===== config.mk =====
export PLATFORM = ihp-sg13g2
export DESIGN_NAME = data_memory_ctrl
export DESIGN_NICKNAME = d
export VERILOG_FILES = /design/src/rtl/data_mem_pkg.sv /design/src/rtl/data_mem_array.sv /design/src/rtl/data_memory_ctrl.sv
export SDC_FILE = /design/constraint.sdc
export NUM_CORES = 2
export LEC_CHECK = 0
export ABC_AREA = 1
export ABC_CLOCK_PERIOD_IN_PS = 4400
export BUFFER_PORTS_ARGS = -buffer_cell sg13g2_buf_2
export CAP_MARGIN = 20
export CELL_PAD_IN_SITES_DETAIL_PLACEMENT = 1
export CELL_PAD_IN_SITES_GLOBAL_PLACEMENT = 1
export CORE_MARGIN = 20
export CORE_UTILIZATION = 40
export CTS_BUF_LIST = sg13g2_buf_2 sg13g2_buf_4 sg13g2_buf_8
export DETAILED_ROUTE_END_ITERATION = 12
export PLACE_DENSITY = 0.64
export RECOVER_POWER = 25
export SLEW_MARGIN = 20
export SYNTH_ARGS = -nofsm -noshare
export SYNTH_HDL_FRONTEND = slang
export SYNTH_HIERARCHICAL = 1
export SYNTH_SLANG_ARGS = --single-unit

===== constraint.sdc =====
create_clock -name clk -period 4.4 [get_ports clk]
set_input_delay 0.88 -clock clk [delete_from_list [all_inputs] [get_ports clk]]
set_output_delay 0.88 -clock clk [all_outputs]
set_load 0.05 [all_outputs]

===== src/rtl/data_mem_pkg.sv =====
// Shared types and helpers for the parametrised data memory controller.
// Holds the FSM state type, default geometry and the byte-address decode helpers.
package data_mem_pkg;

    localparam int unsigned DATA_W_DEF = 16;
    localparam int unsigned DEPTH_DEF  = 128;
    localparam int unsigned BYTES      = DATA_W_DEF / 8;
    localparam int unsigned OFF_W      = $clog2(BYTES);
    localparam int unsigned IDX_W      = $clog2(DEPTH_DEF);

    typedef enum logic [1:0] {
        StInit,
        StIdle,
        StWait,
        StResp
    } state_e;

    // Word index: the field directly above the byte offset.
    function automatic logic [31:0] addr_idx(input logic [63:0] addr,
                                             input int unsigned off_w,
                                             input int unsigned idx_w);
        logic [63:0] mask;
        mask = (64'd1 << idx_w) - 64'd1;
        return 32'((addr >> off_w) & mask);
    endfunction

    // Misaligned (nonzero offset) or out of range (bits above the index field).
    function automatic logic addr_err(input logic [63:0] addr,
                                      input int unsigned off_w,
                                      input int unsigned idx_w);
        logic [63:0] off_mask;
        off_mask = (64'd1 << off_w) - 64'd1;
        return (|(addr & off_mask)) || (|(addr >> (off_w + idx_w)));
    endfunction

endpackage


===== src/rtl/data_mem_array.sv =====
// Word-organised RAM with per-byte write enables and a registered read port.
module data_mem_array #(
    parameter int unsigned DATA_W = 16,
    parameter int unsigned DEPTH  = 128
) (
    input  logic                       clk_i,
    input  logic                       we_i,
    input  logic [$clog2(DEPTH)-1:0]   widx_i,
    input  logic [DATA_W-1:0]          wdata_i,
    input  logic [DATA_W/8-1:0]        be_i,
    input  logic                       rd_en_i,
    input  logic [$clog2(DEPTH)-1:0]   rd_idx_i,
    output logic [DATA_W-1:0]          rd_data_o
);

    localparam int unsigned NumBytes = DATA_W / 8;

    logic [DATA_W-1:0] mem_q [DEPTH];
    logic [DATA_W-1:0] rd_data_q;

    always_ff @(posedge clk_i) begin
        if (we_i) begin
            for (int unsigned b = 0; b < NumBytes; b++) begin
                if (be_i[b]) begin
                    mem_q[widx_i][8*b +: 8] <= wdata_i[8*b +: 8];
                end
            end
        end
        if (rd_en_i) begin
            rd_data_q <= mem_q[rd_idx_i];
        end
    end

    assign rd_data_o = rd_data_q;

endmodule


===== src/rtl/data_memory_ctrl.sv =====
// Valid/ready data memory controller: post-reset clear, byte-lane writes,
// configurable wait states and misaligned/out-of-range error responses.
module data_memory_ctrl
    import data_mem_pkg::*;
#(
    parameter int unsigned DATA_W      = DATA_W_DEF,
    parameter int unsigned ADDR_W      = 16,
    parameter int unsigned DEPTH       = DEPTH_DEF,
    parameter int unsigned WAIT_CYCLES = 0
) (
    input  logic                clk,
    input  logic                rst,
    input  logic                req_valid,
    output logic                req_ready,
    input  logic                req_write,
    input  logic [ADDR_W-1:0]   req_addr,
    input  logic [DATA_W-1:0]   req_wdata,
    input  logic [DATA_W/8-1:0] req_be,
    output logic                resp_valid,
    input  logic                resp_ready,
    output logic [DATA_W-1:0]   resp_rdata,
    output logic                resp_err,
    output logic                init_done
);

    localparam int unsigned NumBytes = DATA_W / 8;
    localparam int unsigned OffW     = $clog2(NumBytes);
    localparam int unsigned IdxW     = $clog2(DEPTH);
    localparam logic [3:0]  WaitLoad = (WAIT_CYCLES > 0) ? 4'(WAIT_CYCLES - 1) : 4'd0;

    state_e            state_q, state_d;
    logic [IdxW-1:0]   ptr_q, ptr_d;
    logic [IdxW-1:0]   idx_q, idx_d;
    logic              write_q, write_d;
    logic              err_q, err_d;
    logic [3:0]        cnt_q, cnt_d;
    logic              resp_valid_q, resp_valid_d;
    logic              init_done_q, init_done_d;

    logic [IdxW-1:0]   dec_idx;
    logic              dec_err;

    logic              mem_we;
    logic [IdxW-1:0]   mem_widx;
    logic [DATA_W-1:0] mem_wdata;
    logic [NumBytes-1:0] mem_be;
    logic              rd_en;
    logic [DATA_W-1:0] rd_data;

    assign dec_idx = IdxW'(addr_idx(64'(req_addr), OffW, IdxW));
    assign dec_err = addr_err(64'(req_addr), OffW, IdxW);

    always_comb begin
        state_d      = state_q;
        ptr_d        = ptr_q;
        idx_d        = idx_q;
        write_d      = write_q;
        err_d        = err_q;
        cnt_d        = cnt_q;
        resp_valid_d = resp_valid_q;
        init_done_d  = init_done_q;
        mem_we       = 1'b0;
        mem_widx     = dec_idx;
        mem_wdata    = req_wdata;
        mem_be       = req_be;
        rd_en        = 1'b0;

        unique case (state_q)
            StInit: begin
                mem_we    = 1'b1;
                mem_widx  = ptr_q;
                mem_wdata = '0;
                mem_be    = '1;
                if (ptr_q == IdxW'(DEPTH - 1)) begin
                    state_d     = StIdle;
                    init_done_d = 1'b1;
                end else begin
                    ptr_d = ptr_q + IdxW'(1);
                end
            end
            StIdle: begin
                if (req_valid) begin
                    write_d = req_write;
                    idx_d   = dec_idx;
                    err_d   = dec_err;
                    // Writes commit at acceptance so a later read sees them.
                    mem_we  = req_write && !dec_err;
                    cnt_d   = WaitLoad;
                    state_d = (WAIT_CYCLES > 0) ? StWait : StResp;
                end
            end
            StWait: begin
                if (cnt_q == 4'd0) begin
                    state_d = StResp;
                end else begin
                    cnt_d = cnt_q - 4'd1;
                end
            end
            StResp: begin
                if (!resp_valid_q) begin
                    // First RESP cycle: capture read data once, then hold it.
                    rd_en        = 1'b1;
                    resp_valid_d = 1'b1;
                end else if (resp_ready) begin
                    resp_valid_d = 1'b0;
                    state_d      = StIdle;
                end
            end
            default: state_d = StInit;
        endcase
    end

    always_ff @(posedge clk) begin
        if (rst) begin
            state_q      <= StInit;
            ptr_q        <= '0;
            idx_q        <= '0;
            write_q      <= 1'b0;
            err_q        <= 1'b0;
            cnt_q        <= '0;
            resp_valid_q <= 1'b0;
            init_done_q  <= 1'b0;
        end else begin
            state_q      <= state_d;
            ptr_q        <= ptr_d;
            idx_q        <= idx_d;
            write_q      <= write_d;
            err_q        <= err_d;
            cnt_q        <= cnt_d;
            resp_valid_q <= resp_valid_d;
            init_done_q  <= init_done_d;
        end
    end

    data_mem_array #(
        .DATA_W (DATA_W),
        .DEPTH  (DEPTH)
    ) u_array (
        .clk_i     (clk),
        .we_i      (mem_we && !rst),
        .widx_i    (mem_widx),
        .wdata_i   (mem_wdata),
        .be_i      (mem_be),
        .rd_en_i   (rd_en),
        .rd_idx_i  (idx_q),
        .rd_data_o (rd_data)
    );

    assign req_ready  = (state_q == StIdle);
    assign resp_valid = resp_valid_q;
    assign resp_err   = resp_valid_q && err_q;
    assign resp_rdata = (resp_valid_q && !write_q && !err_q) ? rd_data : '0;
    assign init_done  = init_done_q;

endmodule


==> impl_metrics.json <==
{
  "start_util": 0.403,
  "cap_violations": 0,
  "hold-path-cell-count": 2,
  "dp_cells": 15000,
  "crit_fanout": 8,
  "post_drt_via_cell_ratio": 5.85,
  "irDropWorstVdd_uv": 13700,
  "finClkSkew_ns": 0.0262,
  "cts.clk_slew.worst_paths_ns": 0.03,
  "r2r_cells": 13,
  "tightest_slew_ns": 0.808,
  "cts_sinks": 2088,
  "drv_fanout": 4,
  "vias": 90100,
  "postCtsSetupRepairBufs": 0,
  "syn_inst": 12500,
  "yosysMostFrequentCell": "nand2_1",
  "yosys.area.top_type": "dfrbpq_1",
  "grt_pass1_wl_um": 741000,
  "portBuffers": 58,
  "yosysWarnings": 4,
  "final_cell_area_um2": 216000,
  "drt_iter0_markers": 4237,
  "cp-start-kind": "register",
  "setup_violations": 0,
  "die_y_um": 749,
  "clk-insertion-delay-late_ns": 0.55,
  "r2r_slack_ns": 0.71,
  "fin_ws_ns": 0.715,
  "htree_levels": 6,
  "power_density_nw_per_um2": 188,
  "required_ns": 4.81,
  "timing.setup.tns_ns": 0,
  "synth.top_cell.area_share": 0.509,
  "synth.area.top_cells": "dfrbpq_1 51%, nand2_1 11%, o21ai_1 10%, nand3_1 6.6%, buf_8 4.0%",
  "area_growth_syn_to_layout_pct": 7.48,
  "cpMaxStageDelayCell": "nor2_1",
  "p_leak_nw": 17000,
  "cts_root_buf": "buf_8",
  "cts_hold_buf": 0,
  "cp_top_family": "simple AND/OR/NAND/NOR gates",
  "grt_pass1_vias": 95000,
  "status": "finished with violations",
  "gp_congestion": 0.467,
  "muxShareOfSynthArea": 0,
  "core_um2": 498000,
  "synth_common_cells": "3086 x nand2_1, 2266 x o21ai_1, 2088 x dfrbpq_1, 1473 x nand3_1, 533 x buf_4",
  "clock_path_buffers": 4,
  "min_to": "cnt_q[3]",
  "synth_ff_type": "dfrbpq_1",
  "max_stage_delay_ns": 0.60,
  "antenna_found_initial": 14,
  "cts_made_buffers": 344,
  "synth-compound-area-share": 0.119,
  "critPathBufInv": 5,
  "period_minus_slack_ns": 3.69,
  "die-area_um2": 561000,
  "rows": 186,
  "fmax_ghz": 0.271,
  "dp_hpwl_um": 395000,
  "layout.cells.non_filler": 15400,
  "yosys.area_share.simple": 0.251,
  "netlist_area_um2": 201000,
  "grt-ovfl-total": 0,
  "endpoint_kind": "register",
  "cpMostUsedCell": "nor2_1",
  "tapcell.inserted": 0,
  "synth_xor_area_frac": 0.000144,
  "worstHoldStart": "cnt_q[3]",
  "ios": 59,
  "grt_max_degree": 17,
  "reg2reg_to": "u_array/mem_q[45][1]",
  "crit_chain": "nor2_1, buf_1, o21ai_1, nor2_1, inv_1, nor2_1, inv_1, nor2_1, nand2_1, buf_1, buf_1, nand2_1, o21ai_1",
  "syn_area_per_cell_um2": 16.1,
  "num-nets-final": 15400,
  "crit_type": "register to register",
  "final_max_slew_viol_count": 0,
  "seq_area_um2": 102000,
  "drive_above_1_share": 0.0530,
  "track_usage": 0.113,
  "violations": "fanout limit",
  "cts_tree": "built",
  "fp.dieW_um": 749,
  "wl_per_cell_um": 32.8,
  "synth_comb_area_leader": "simple AND/OR/NAND/NOR gates",
  "hp-class": "register to register",
  "ys_types": 34,
  "cts_resized": 0,
  "post_dp_cell_area_um2": 207000,
  "fill_cells": 35400,
  "routed_wl_um": 505000,
  "fin_util": 0.434,
  "arrival_ns": 4.10,
  "synth-seq-cells": 2088,
  "dpl_worst_slack_ns": 0.697,
  "synth_seq_area_share": 0.509,
  "rsz0062_at_grt": "no",
  "firstDrtPassIters": 7,
  "hold_viol": 0,
  "r2r-start": "state_q[1]",
  "drc": 0,
  "slew_headroom": 0.678,
  "postRouteAntennaNets": 0,
  "multi_input_area_um2": 74200,
  "period_share": 0.838
}
## layout make-up
class	instances	area share
flip-flops and latches	2088	0.474
inverters	484	0.0125
tie cells	2088	0.0702
clock inverters	5	0.000210
clock buffers	365	0.0399
diodes	15	0.000378
repair buffers	1729	0.0597
multi-input cells	8637	0.344
## layer usage
metal	up-vias	track usage	routed length (µm)	part of all wire
Metal5	-	0.000168	319	0.00063
Metal4	23	0.00293	12800	0.025
Metal3	1297	0.187	228000	0.45
Metal2	42600	0.267	264000	0.52
Metal1	46200	-	-	-
## registers in the layout, summed over array words and instances (netlist names)
register           count
resp_valid             1
ptr_q                  7
err_q                  1
idx_q                  7
u_array/mem_q       2048
init_done              1
u_array/rd_data_o     16
write_q                1
cnt_q                  4
state_q                2
## worst max path at each step
| stage | startpoint | to | slack [ns] | cells after the start |
|---|---|---|---|---|
| after global routing | state_q[1] | u_array/mem_q[61][10] | 0.43 | 12 |
| final | state_q[1] | u_array/mem_q[45][1] | 0.71 | 13 |
| after detailed placement | req_valid | u_array/mem_q[123][2] | 0.70 | 14 |
| after floorplan | req_valid | u_array/mem_q[52][13] | 2.23 | 14 |
| after global placement | req_valid | u_array/mem_q[123][5] | 0.75 | 14 |
| after CTS | state_q[1] | u_array/mem_q[81][4] | 1.11 | 10 |
## kinds of logic after synthesis
family | Yosys count
AND/OR/NAND/NOR | 6021
buffers and inverters | 1791
other | 2
flip-flops | 2088
AO/OA/AOI/OAI | 2614
XOR/XNOR | 2
## layout by cell type, fill, tap and decap left out, types with 2 or more instances in the layout
cell type	instances
nor3_1	69
nand3_1	1473
buf_4	11
buf_1	1603
inv_1	467
nand3b_1	188
nand2_2	70
o21ai_1	2266
a21oi_1	316
inv_4	7
a21oi_2	25
and2_1	2
nand4_1	2
nand2b_2	181
nor2_2	13
nor2_1	359
inv_8	2
buf_8	369
a21o_1	7
nand2_1	3090
dfrbpq_1	2088
inv_2	13
buf_2	111
nand2b_1	500
nor2b_1	57
antennanp	15
tiehi	2088
nor3_2	14
## power by group
group / switching (mW) / internal (mW)
Combinational: 2.28 / 0.730
Sequential: 0.128 / 26.1
Clock: 5.23 / 6.13
Total: 7.64 / 33.0
## through the flow
step | power (mW) | hold slack (ns)
after detailed placement | 29.6 | 0.279
after CTS | 40.8 | 0.289
after floorplan | 28.6 | 0.255
final | 40.7 | 0.285
after global placement | 29.5 | 0.267
after global routing | 41.8 | 0.299
## tightest hold or removal path: cells and delay by family (launching register included)
family                 cells  cell delay [ns]
flip-flops                 1             0.18
buffers and inverters      1             0.04
AND/OR/NAND/NOR            1             0.03
Note: power is estimated with default switching activity, not from simulation.
